--- src/rtl/db_mem_arbiter.sv ---
`default_nettype none
// ============================================================================
//  Module   : db_mem_arbiter
//  Purpose  : Sequences debugger memory/register commands onto the MCU's
//             shared data-memory and register-file ports. The CPU passes
//             through to memory when no debugger access is in flight.
//  Revision : 1.0  initial release
// ============================================================================
module db_mem_arbiter #(
   parameter int MEM_WORDS = 64,
   parameter int RF_SIZE   = 32,
   parameter int TIMEOUT   = 255
) (
   input  logic        clk,
   input  logic        rst_n,
   // debugger command side
   input  logic        db_valid,
   input  logic        db_mem_rd,
   input  logic        db_mem_wr,
   input  logic        db_reg_rd,
   input  logic        db_reg_wr,
   input  logic [31:0] db_addr,
   input  logic [31:0] db_d_in,
   input  logic [3:0]  db_mem_be,
   output logic        db_busy,
   output logic        db_done,
   output logic        db_error,
   output logic [31:0] db_d_rd,
   // CPU side
   input  logic        cpu_paused,
   input  logic        cpu_mem_rd,
   input  logic        cpu_mem_wr,
   input  logic [31:0] cpu_addr,
   input  logic [31:0] cpu_din,
   input  logic [3:0]  cpu_be,
   output logic        cpu_stall,
   // shared data-memory port
   output logic        mem_rd,
   output logic        mem_wr,
   output logic [31:0] mem_addr,
   output logic [31:0] mem_din,
   output logic [3:0]  mem_be,
   input  logic [31:0] mem_dout,
   input  logic        mem_ready,
   // register-file port
   output logic        rf_we,
   output logic [4:0]  rf_addr,
   output logic [31:0] rf_din,
   input  logic [31:0] rf_dout
);

   localparam logic [1:0] C_IDLE = 2'd0;
   localparam logic [1:0] C_MEM  = 2'd1;
   localparam logic [1:0] C_REG  = 2'd2;
   localparam logic [1:0] C_DONE = 2'd3;

   // Command op vector bit positions: {reg_wr, reg_rd, mem_wr, mem_rd}
   localparam int C_OP_MRD = 0;
   localparam int C_OP_MWR = 1;
   localparam int C_OP_RRD = 2;
   localparam int C_OP_RWR = 3;

   localparam int              CW         = $clog2(TIMEOUT + 1);
   localparam logic [CW-1:0]   C_CNT_LAST = CW'(TIMEOUT - 1);
   localparam logic [31:0]     C_MEM_LIM  = 32'(MEM_WORDS);
   localparam logic [31:0]     C_RF_LIM   = 32'(RF_SIZE);

   logic [1:0]    r_state;
   logic [3:0]    r_op;
   logic [31:0]   r_addr;
   logic [31:0]   r_din;
   logic [3:0]    r_be;
   logic          r_err;
   logic [CW-1:0] r_cnt;
   logic [31:0]   r_d_rd;

   logic [3:0]    w_op;
   logic          w_multi;
   logic          w_is_mem;
   logic          w_is_reg;
   logic          w_bad;
   logic [1:0]    w_accept_state;

   // Decode and validate the incoming command (only used when accepted in IDLE)
   always_comb begin
      w_op     = {db_reg_wr, db_reg_rd, db_mem_wr, db_mem_rd};
      // more than one op bit set: clearing the lowest set bit leaves something
      w_multi  = |(w_op & (w_op - 4'd1));
      w_is_mem = w_op[C_OP_MRD] | w_op[C_OP_MWR];
      w_is_reg = w_op[C_OP_RRD] | w_op[C_OP_RWR];
      w_bad    = w_multi
               | (w_is_mem & (db_addr >= C_MEM_LIM))
               | (w_is_reg & ((db_addr >= C_RF_LIM) | ~cpu_paused));
      if (w_bad || (w_op == 4'd0))
         w_accept_state = C_DONE;
      else if (w_is_mem)
         w_accept_state = C_MEM;
      else
         w_accept_state = C_REG;
   end

   // Command sequencer: accept/validate, memory handshake with timeout, completion
   always_ff @(posedge clk or negedge rst_n) begin
      if (!rst_n) begin
         r_state <= C_IDLE;
         r_op    <= 4'd0;
         r_addr  <= 32'd0;
         r_din   <= 32'd0;
         r_be    <= 4'd0;
         r_err   <= 1'b0;
         r_cnt   <= '0;
         r_d_rd  <= 32'd0;
      end else begin
         case (r_state)
            C_IDLE: begin
               if (db_valid) begin
                  r_op    <= w_op;
                  r_addr  <= db_addr;
                  r_din   <= db_d_in;
                  r_be    <= db_mem_be;
                  r_err   <= w_bad;
                  r_cnt   <= '0;
                  r_state <= w_accept_state;
               end
            end
            C_MEM: begin
               // ready takes priority over an expiring timeout in the same cycle
               if (mem_ready) begin
                  if (r_op[C_OP_MRD])
                     r_d_rd <= mem_dout;
                  r_state <= C_DONE;
               end else if (r_cnt == C_CNT_LAST) begin
                  r_err   <= 1'b1;
                  r_state <= C_DONE;
               end else begin
                  r_cnt <= r_cnt + 1'b1;
               end
            end
            C_REG: begin
               if (r_op[C_OP_RRD])
                  r_d_rd <= rf_dout;
               r_state <= C_DONE;
            end
            default: begin
               r_state <= C_IDLE;
            end
         endcase
      end
   end

   // Memory port mux: debugger owns the port only while in MEM, CPU is held off then
   always_comb begin
      if (r_state == C_MEM) begin
         mem_rd    = r_op[C_OP_MRD];
         mem_wr    = r_op[C_OP_MWR];
         mem_addr  = r_addr;
         mem_din   = r_din;
         mem_be    = r_be;
         cpu_stall = 1'b1;
      end else begin
         mem_rd    = cpu_mem_rd;
         mem_wr    = cpu_mem_wr;
         mem_addr  = cpu_addr;
         mem_din   = cpu_din;
         mem_be    = cpu_be;
         cpu_stall = 1'b0;
      end
   end

   // Register-file port and debugger status outputs; writes to x0 are dropped silently
   always_comb begin
      rf_addr  = r_addr[4:0];
      rf_din   = r_din;
      rf_we    = (r_state == C_REG) && r_op[C_OP_RWR] && (r_addr != 32'd0);
      db_busy  = (r_state != C_IDLE);
      db_done  = (r_state == C_DONE);
      db_error = (r_state == C_DONE) && r_err;
      db_d_rd  = r_d_rd;
   end

endmodule
`default_nettype wire
--- config.mk ---
export PLATFORM = asap7
export DESIGN_NAME = db_mem_arbiter
export DESIGN_NICKNAME = d
export VERILOG_FILES = /design/src/rtl/db_mem_arbiter.sv
export SDC_FILE = /design/constraint.sdc
export NUM_CORES = 1
export LEC_CHECK = 0
export BUFFER_PORTS_ARGS = -buffer_cell BUFx3_ASAP7_75t_R
export CORE_ASPECT_RATIO = 0.6
export CORE_UTILIZATION = 36
export CORNER = WC
export DETAILED_ROUTE_END_ITERATION = 10
export GPL_TIMING_DRIVEN = 0
export SLEW_MARGIN = 20
export SYNTH_ARGS = -nofsm -noshare
export SYNTH_HDL_FRONTEND = slang
export SYNTH_SLANG_ARGS = --single-unit
--- constraint.sdc ---
# times in ps, capacitances in fF
create_clock -name clk -period 480 [get_ports clk]
set_input_delay 72 -clock clk [delete_from_list [all_inputs] [get_ports clk]]
set_output_delay 72 -clock clk [all_outputs]
set_load 2 [all_outputs]
; ---- Word level (Yosys, flattened, before mapping)
; Cells that the tools add are included.
[word_totals]
ff_bits = 115
inputBits = 211
word_cells = 73
[op_classes]
add_sub_neg = 2
magnitude_cmp = 2
eq_ne = 12
muxes = 24
bitwise = 9
n_reduce_logical = 16
[ops]
columns = cell, count
row1 = two-way mux 32 bit, 5
row2 = case mux 32 bit (2 select lines), 1
row3 = ">= comparator 32 x 6 -> 1 bit, second input constant", 1
row4 = ">= comparator 32 x 7 -> 1 bit, second input constant", 1
row5 = nonzero test 32 bit, 1
row6 = two-way mux 8 bit, 3
row7 = case mux 8 bit (2 select lines), 1
row8 = "inequality test 2 bit, second input constant", 7
row9 = AND reduction 4 bit, 3
row10 = two-way mux 2 bit, 5
row11 = "adder 8 x 1 -> 8 bit, second input constant", 1
row12 = "== test 8 bit, second input constant", 1
row13 = two-way mux 1 bit, 6
row14 = case mux 2 bit (3 select lines), 1
row15 = nonzero test 2 bit, 3
row16 = bitwise OR 1 bit, 5
row17 = bitwise AND 4 bit, 1
row18 = "== test 2 bit, second input constant", 2
row19 = zero test 4 bit, 1
row20 = two-way mux 4 bit, 1
row21 = AND reduction 2 bit, 2
row22 = OR reduction 4 bit, 1
row23 = "subtractor 4 x 1 -> 4 bit, second input constant", 1
row24 = logical AND 1 bit, 3
row25 = other kinds (7), 8

; ---- Logic depth before layout (Yosys ltp)
; Gate-level depths: netlist of the first run.
[depth]
word_depth = 9
ltp_mapped = 6
depth_no_buf = 6

; ---- Worst setup path after synthesis of the first run
; Ideal clock, no wire load.
[synth_path]
kind = in2reg
start = in db_addr[18]
end = reg r_state[1]
setup_ps = 10.6
arrival_ps = 399.1
setup_slack_ps = 70.4
cell_stages = 6
path_cell_list = OR4x1 -> OR5x1 -> OR5x1 -> OR3x1 -> OA211x2 -> BUFx6f
[synth_between]
elab_chain_len = 8
[synth_rtl]
columns = element, line_no
row1 = start: declaration, 22  ; input logic [31:0] db_addr,
row2 = >= comparator 32 x 7 -> 1 bit / >= comparator 32 x 6 -> 1 bit (equally long branches), "92, 93"
row3 = bitwise AND 1 bit / bitwise OR 1 bit (equally long branches), "92, 93"
row4 = bitwise OR 1 bit / bitwise AND 1 bit (equally long branches), "92, 93"
row5 = bitwise OR 1 bit (*), 93  ; | (w_is_reg & ((db_addr >= C_RF_LIM) | ~cpu_paused));
row6 = logical OR 1 bit (*), 94  ; if (w_bad || (w_op == 4'd0))
row7 = two-way mux 2 bit (*), 94
row8 = two-way mux 2 bit (*), 116  ; if (db_valid) begin
row9 = case mux 2 bit (3 select lines) (*), 114  ; case (r_state)
row10 = end signal: assignment, 123  ; r_state <= w_accept_state;
row11 = end: declaration, 68  ; logic [1:0] r_state;
; Every way passes the cells marked *; elsewhere a longest branch is shown, timed or not. The select of a mux whose other input is x is not followed.
; A chain may end at the register's enable or synchronous reset.

; ---- Worst setup path after layout of the first run
[layout_path]
start = reg r_state[0]
end = out mem_addr[14]
[layout_between]
elab_chain_len = 2
[layout_rtl]
columns = element, line_no
row1 = == test 2 x 1 -> 1 bit, 153  ; if (r_state == C_MEM) begin
row2 = two-way mux 32 bit, 153
row3 = end: declaration, 40  ; output logic [31:0] mem_addr,
; No other way between the ends.

==> impl_metrics.py, run 1 <==
metrics = {
    "outcome": {
        "status": "complete, but fails checks",
        "failed_checks": "negative setup slack",
    },
    "clock_network": {
        "clock_path_buffers": 2,
        "cts-root-buf": "BUFx4",
        "htreeDepth": 4,
        "numCtsBuffers": 17,
        "cts_tree": "done",
        "clk_pin_slew_worst_paths_ps": 22,
        "clk_latency_ps": 122,
        "cts_sinks": 115,
    },
    "synth": {
        "yosys_warnings": 1,
        "netlist_area_um2": 96.1,
        "yosysUniqueCellTypes": 25,
        "postSynthCellCount": 754,
        "avgSynthCellArea_um2": 0.127,
        "synth_comb_area_leader": "simple AND/OR/NAND/NOR gates",
        "synth_compound_area_frac": 0.209,
        "synth-seq-cells": 115,
        "ys_seq_area_frac": 0.454,
        "yosys.area_share.adder": 0,
        "synthSimpleGateAreaFrac": 0.247,
        "synthXorXnorAreaFrac": 0.00501,
    },
    "routing": {
        "totalWireLength_um": 3410,
        "drtIter0Drc": 222,
        "wl_m2_um": 1410,
        "vias": 9865,
        "ant_nets": 0,
        "wl_m4_um": 397,
        "wl_m3_um": 1370,
        "drc": 0,
        "vias_per_cell": 6.63,
        "wl_per_cell_um": 2.29,
        "first_pass_iters": 4,
    },
    "floorplanning": {
        "row_count": 46,
        "fp.dieW_um": 23.1,
        "die_height_um": 14.7,
        "initial_core_util": 0.368,
        "dieArea_um2": 339,
        "pin_count": 355,
        "core_area_um2": 262,
    },
    "worst_setup_path": {
        "worstReg2RegEnd": "r_op[1]$_DFFE_PN0P_",
        "ff2ff_setup_slack_ps": 33,
        "cp.required_ps": 408,
        "path_class": "register to output port",
        "startpoint_type": "register",
        "reg2reg_depth": 7,
        "timing.rr.start": "r_state[1]$_DFFE_PN0P_",
        "crit_arrival_ps": 463,
        "critPathMaxFanout": 10,
        "end_kind": "output port",
    },
    "timing": {
        "setup_viol": 72,
        "rsz0062_at_grt": "yes",
        "hold_violations": 0,
        "tightest_slew_ps": 174,
        "finalClockSkew_ps": 6.65,
        "finalSetupTns_ps": -3189,
        "min_period_ps": 535,
        "final.period_utilization": 1.11,
        "slew_headroom": 0.456,
        "setup_ws_ps": -54.9,
        "slew_violations": 0,
        "clock.fmax_mhz": 1870,
    },
    "finish": {
        "drive_above_1_share": 0.473,
        "final_util": 0.599,
        "stdcell_count": 1488,
        "area_growth_pct": 63.0,
        "layout.nets": 1594,
        "antenna_cells": 0,
    },
    "grt": {
        "grt_pass1_wl_um": 5020,
        "grtUsageTotal": 0.119,
        "grt_pass1_vias": 8963,
        "grt_max_degree": 40,
        "grt_overflow_total": 0,
    },
    "worst_hold_path": {
        "min_to": "db_d_rd[21]$_DFFE_PN0P_",
        "hold_path.class": "primary input to register",
        "hold_path_depth": 3,
        "hp-start": "mem_dout[21]",
    },
    "pwr": {
        "switching_share": 0.378,
        "p_leak_nw": 1850,
        "power_frac_seq": 0.234,
        "p_int_w": 0.00110,
        "p_clk_frac": 0.140,
        "p_sw_w": 0.000670,
        "ir_drop_mv": 4.01,
        "power_density_mw_per_mm2": 11300,
        "p_comb_frac": 0.626,
    },
    "flow_run": {
        "cap_violations": 0,
    },
    "placed_design": {
        "port_buffers": 354,
        "gp_congestion": 0.564,
        "placed_cells": 1317,
        "dp_hpwl_um": 2610,
    },
}
[cells in the mapped netlist (all sizes together)]
| cell type | instances | area (µm²) |
|---|---|---|
| AND4 | 6 | 0.612 |
| NAND3 | 1 | 0.160 |
| NOR2 | 73 | 6.39 |
| OA21 | 5 | 0.510 |
| OAI21 | 4 | 0.467 |
| AND3 | 105 | 9.19 |
| DFFASRHQN | 115 | 43.6 |
| AOI22 | 1 | 0.146 |
| AO21 | 211 | 18.5 |
| OR5 | 5 | 0.583 |
| XNOR2 | 3 | 0.481 |
| AOI21 | 1 | 0.117 |
| OR4 | 9 | 0.919 |
| NAND2 | 9 | 0.846 |
| TIEHI | 1 | 0.0437 |
| AND2 | 42 | 3.67 |
| AND5 | 4 | 0.467 |
| OR3 | 7 | 0.612 |
| INV | 85 | 3.73 |
| BUF | 61 | 4.52 |
| OA211 | 3 | 0.350 |
| OR2 | 3 | 0.262 |
[critical path, cell delays in order, from the launching register on]
cell	delay [ps]
DFFASRHQNx1	102
INVx2	31
NAND2x2	31
BUFx6f	39
BUFx6f	40
NOR2x1	26
AO21x1	37
BUFx3	30
[power groups by stage]
stage / Clock, W / Sequential (W) / Combinational, W
after floorplan: 0 / 0.000415 / 0.000600
after global placement: 0 / 0.000424 / 0.000921
after detailed placement: 0 / 0.000424 / 0.000926
after CTS: 0.000250 / 0.000413 / 0.00109
after global routing: 0.000259 / 0.000421 / 0.00116
final: 0.000247 / 0.000415 / 0.00111
[final cells by class]
type,instances,area (µm²)
clock inverters,11,0.904
clock buffers,21,4.13
repair buffers,498,44.7
tie cells,115,5.03
flip-flops and latches,115,43.6
fillers,1549,105
well taps,92,2.68
plain buffers,59,6.79
multi-input cells,492,45.0
inverters,85,3.78
[worst max-delay path by stage]
stage | slack [ps] | cells after the start | start | to
after floorplan | 70 | 6 | db_addr[18] | r_state[1]$_DFFE_PN0P_
after global placement | -31 | 6 | r_state[0]$_DFFE_PN0P_ | mem_din[1]
after detailed placement | -30 | 6 | r_state[0]$_DFFE_PN0P_ | mem_din[1]
after CTS | -54 | 6 | r_addr[20]$_DFFE_PN0P_ | rf_we
after global routing | -76 | 7 | r_state[0]$_DFFE_PN0P_ | rf_we
final | -55 | 7 | r_state[0]$_DFFE_PN0P_ | mem_addr[14]
[stage by stage]
| step | hold WS, ps | power, W | area [µm²] | setup WS (ps) |
|---|---|---|---|---|
| 2_1_floorplan | 43.8 | 0.00101 | 101 | 70.4 |
| 3_3_place_gp | 91.9 | 0.00135 | 135 | -30.8 |
| 3_5_place_dp | 75.0 | 0.00135 | 136 | -30.4 |
| 4_1_cts | 0.172 | 0.00175 | 153 | -54.1 |
| 5_1_grt | 0.00740 | 0.00184 | 157 | -75.5 |
| 6_report | 6.27 | 0.00177 | 157 | -54.9 |
[metal layers]
metal  global-route usage  part of all wire  up-vias
M1                      -                 -     3668
M6                      0                 0        0
M7                      0                 0        -
M5                 0.0447             0.066        0
M4                 0.0489              0.12      251
M3                  0.194              0.40      754
M2                  0.305              0.42     5192
[repair_timing]
item / 4_1_cts / 5_1_grt
endpoints found under the hold margin: 108 / 33
pin swaps: 3 / 1
setup endpoints to repair: 73 / 73
cloned: 9 / 1
hold buffers: 73 / 33
setup buffers: 23 / 2
gates resized for setup: 104 / 20
[cell usage in the layout (no fill, tap or decap), drive strengths merged]
master | Yosys | final
AOI21 | 1 | 1
OA211 | 3 | 3
INV | 85 | 96
OR5 | 5 | 5
AND3 | 105 | 105
OR4 | 9 | 9
AOI22 | 1 | 1
NAND2 | 9 | 9
TIEHI | 1 | 115
AND4 | 6 | 6
XNOR2 | 3 | 3
AND5 | 4 | 4
NAND3 | 1 | 1
BUF | 61 | 578
OR2 | 3 | 3
DFFASRHQN | 115 | 115
OA21 | 5 | 5
OAI21 | 4 | 4
OR3 | 7 | 7
AND2 | 42 | 42
NOR2 | 73 | 73
AO21 | 211 | 211
[kinds of logic after synthesis]
kind of cell | count (synthesis)
AND/OR/NAND/NOR | 264
AO/OA/AOI/OAI | 225
buffers and inverters | 146
flip-flops | 115
XOR/XNOR | 3
other | 1
[state kept, by name, summed over array words and instances (netlist names)]
register and cells:
db_d_rd 32, r_cnt 8, r_addr 32, rf_din 32, r_err 1, r_op 4
r_be 4, r_state 2
(Power assumes the default switching activity.)
==> run 2, diff against run 1 <==
Settings changed: CAP_MARGIN set to 5.
Clock period 480 ps to 592 ps, I/O delays scaled along.
==> impl_metrics.py, run 2 (same netlist as run 1, synthesis figures left out) <==
metrics = {
    "floorplanning": {
        "pin_count": 355,
        "core_area_um2": 262,
        "row_count": 46,
        "initial_core_util": 0.368,
        "dieArea_um2": 339,
        "fp.dieW_um": 23.1,
        "die_height_um": 14.7,
    },
    "timing": {
        "hold-worst-slack_ps": 17.4,
        "final.period_utilization": 0.951,
        "hold_violations": 0,
        "setup_viol": 0,
        "clock.fmax_mhz": 1780,
        "finalClockSkew_ps": 6.65,
        "setup_ws_ps": 29.2,
        "rsz0062_at_grt": "no",
        "slew_violations": 0,
        "finalSetupTns_ps": 0,
        "slew_headroom": 0.457,
        "min_period_ps": 563,
        "tightest_slew_ps": 174,
    },
    "clock_network": {
        "clk_latency_ps": 122,
        "cts-root-buf": "BUFx4",
        "numCtsBuffers": 17,
        "clk_pin_slew_worst_paths_ps": 22,
        "clock_path_buffers": 2,
        "htreeDepth": 4,
        "cts_tree": "done",
        "cts_sinks": 115,
    },
    "pwr": {
        "p_int_w": 0.000797,
        "power_density_mw_per_mm2": 9060,
        "p_clk_frac": 0.153,
        "ir_drop_mv": 2.77,
        "switching_share": 0.388,
        "p_sw_w": 0.000507,
        "p_leak_nw": 1630,
        "power_frac_seq": 0.260,
        "p_comb_frac": 0.586,
    },
    "worst_setup_path": {
        "timing.rr.start": "r_state[0]$_DFFE_PN0P_",
        "cp.required_ps": 503,
        "critPathMaxFanout": 3,
        "crit_arrival_ps": 474,
        "crit_top_cell": "AND4x1",
        "reg2reg_depth": 5,
        "path_class": "register to output port",
        "slowest_delay_ps": 102,
        "end_kind": "output port",
        "worstPathCellList": "AND4x1 > AND5x1 > AND4x1 > OR3x1 > INVx1 > BUFx3",
        "ff2ff_setup_slack_ps": 144,
        "worstReg2RegEnd": "db_d_rd[4]$_DFFE_PN0P_",
        "critPathSlowestCell": "DFFASRHQNx1",
        "startpoint_type": "register",
    },
    "routing": {
        "ant_nets": 0,
        "totalWireLength_um": 3220,
        "vias_per_cell": 6.76,
        "drc": 0,
        "first_pass_iters": 4,
        "drtIter0Drc": 214,
        "wl_per_cell_um": 2.32,
        "vias": 9396,
    },
    "worst_hold_path": {
        "min_to": "rf_din[8]$_DFFE_PN0P_",
        "hold_path.class": "primary input to register",
        "hp-start": "db_d_in[8]",
        "hold_path_depth": 3,
    },
    "outcome": {
        "status": "complete, no violations",
    },
    "placed_design": {
        "dp_hpwl_um": 2610,
        "dp_slack_ps": 64.8,
        "port_buffers": 354,
        "gp_congestion": 0.564,
    },
    "grt": {
        "grt_max_degree": 40,
        "grtUsageTotal": 0.114,
        "grt_pass1_vias": 8585,
        "grt_overflow_total": 0,
        "grt_pass1_wl_um": 4800,
    },
    "flow_run": {
        "cap_violations": 0,
    },
    "finish": {
        "layout_common_cells": "BUFx3, AO21x1, DFFASRHQNx1, TIEHIx1, AND3x1",
        "area_growth_pct": 50.0,
        "drive_above_1_share": 0.424,
        "antenna_cells": 0,
        "layout.nets": 1496,
        "final_common_cell": "BUFx3",
    },
}
==> run 2: changes by cell type in the layout (fill, tap and decap cells not counted), sizes merged <==
cell / change
BUF: -98
==> run 2: worst max-delay path: cells and delay by family (launching register included) <==
kind | cells | cell delay [ps]
simple gates | 4 | 208
buf+inv | 2 | 40
flops | 1 | 102
==> run 2: cell type report <==
cell class / instances / area, µm²
Clock buffer: 21 / 4.13
Clock inverter: 11 / 0.904
Buffer: 60 / 4.71
Fill cell: 1542 / 117
Tie cell: 115 / 5.03
Inverter: 85 / 3.73
Timing Repair Buffer: 399 / 35.1
Multi-Input combinational cell: 492 / 44.4
Sequential cell: 115 / 43.6
Tap cell: 92 / 2.68
==> run 2: power groups by stage <==
| stage | Combinational [W] | Sequential [W] | Clock [W] |
|---|---|---|---|
| after floorplan | 0.000486 | 0.000337 | 0 |
| after global placement | 0.000747 | 0.000344 | 0 |
| after detailed placement | 0.000751 | 0.000344 | 0 |
| after CTS | 0.000763 | 0.000340 | 0.000203 |
| after global routing | 0.000802 | 0.000344 | 0.000210 |
| final | 0.000766 | 0.000340 | 0.000200 |
==> run 2: how the worst max path moves through the flow <==
stage | from | end | slack, ps | depth (start not counted)
5_1_grt | r_addr[6]$_DFFE_PN0P_ | rf_we | 5 | 6
3_3_place_gp | r_state[0]$_DFFE_PN0P_ | mem_din[1] | 64 | 6
3_5_place_dp | r_state[0]$_DFFE_PN0P_ | mem_din[1] | 65 | 6
2_1_floorplan | db_addr[18] | r_state[1]$_DFFE_PN0P_ | 166 | 6
6_report | r_addr[5]$_DFFE_PN0P_ | rf_we | 29 | 6
4_1_cts | r_state[0]$_DFFE_PN0P_ | mem_din[28] | 2 | 6
==> run 2: timing repair <==
item                                    CTS  global route
hold buffers                             36             2
setup buffers                             2             2
resized for setup                        10             9
endpoints found under the setup margin   71            71
pin swaps                                 0             1
hold endpoints to repair                 58             3
==> run 2: routing by layer <==
layer / wire, µm / share of wire / global-route usage / vias up
M6: 0 / 0 / 0 / 0
M3: 1260 / 0.39 / 0.182 / 707
M4: 374 / 0.12 / 0.0513 / 258
M2: 1340 / 0.42 / 0.287 / 4957
M5: 242 / 0.075 / 0.0478 / 2
M7: 0 / 0 / 0 / -
M1: - / - / - / 3472
==> run 2: metrics by stage <==
step           total power (W)  utilization  instance area (µm²)  std cells
5_1_grt                0.00136        0.551                  144       1390
2_1_floorplan         0.000823            -                  101        868
3_5_place_dp           0.00109        0.519                  136       1317
6_report               0.00131        0.551                  144       1390
3_3_place_gp           0.00109        0.515                  135       1314
4_1_cts                0.00131        0.550                  144       1387
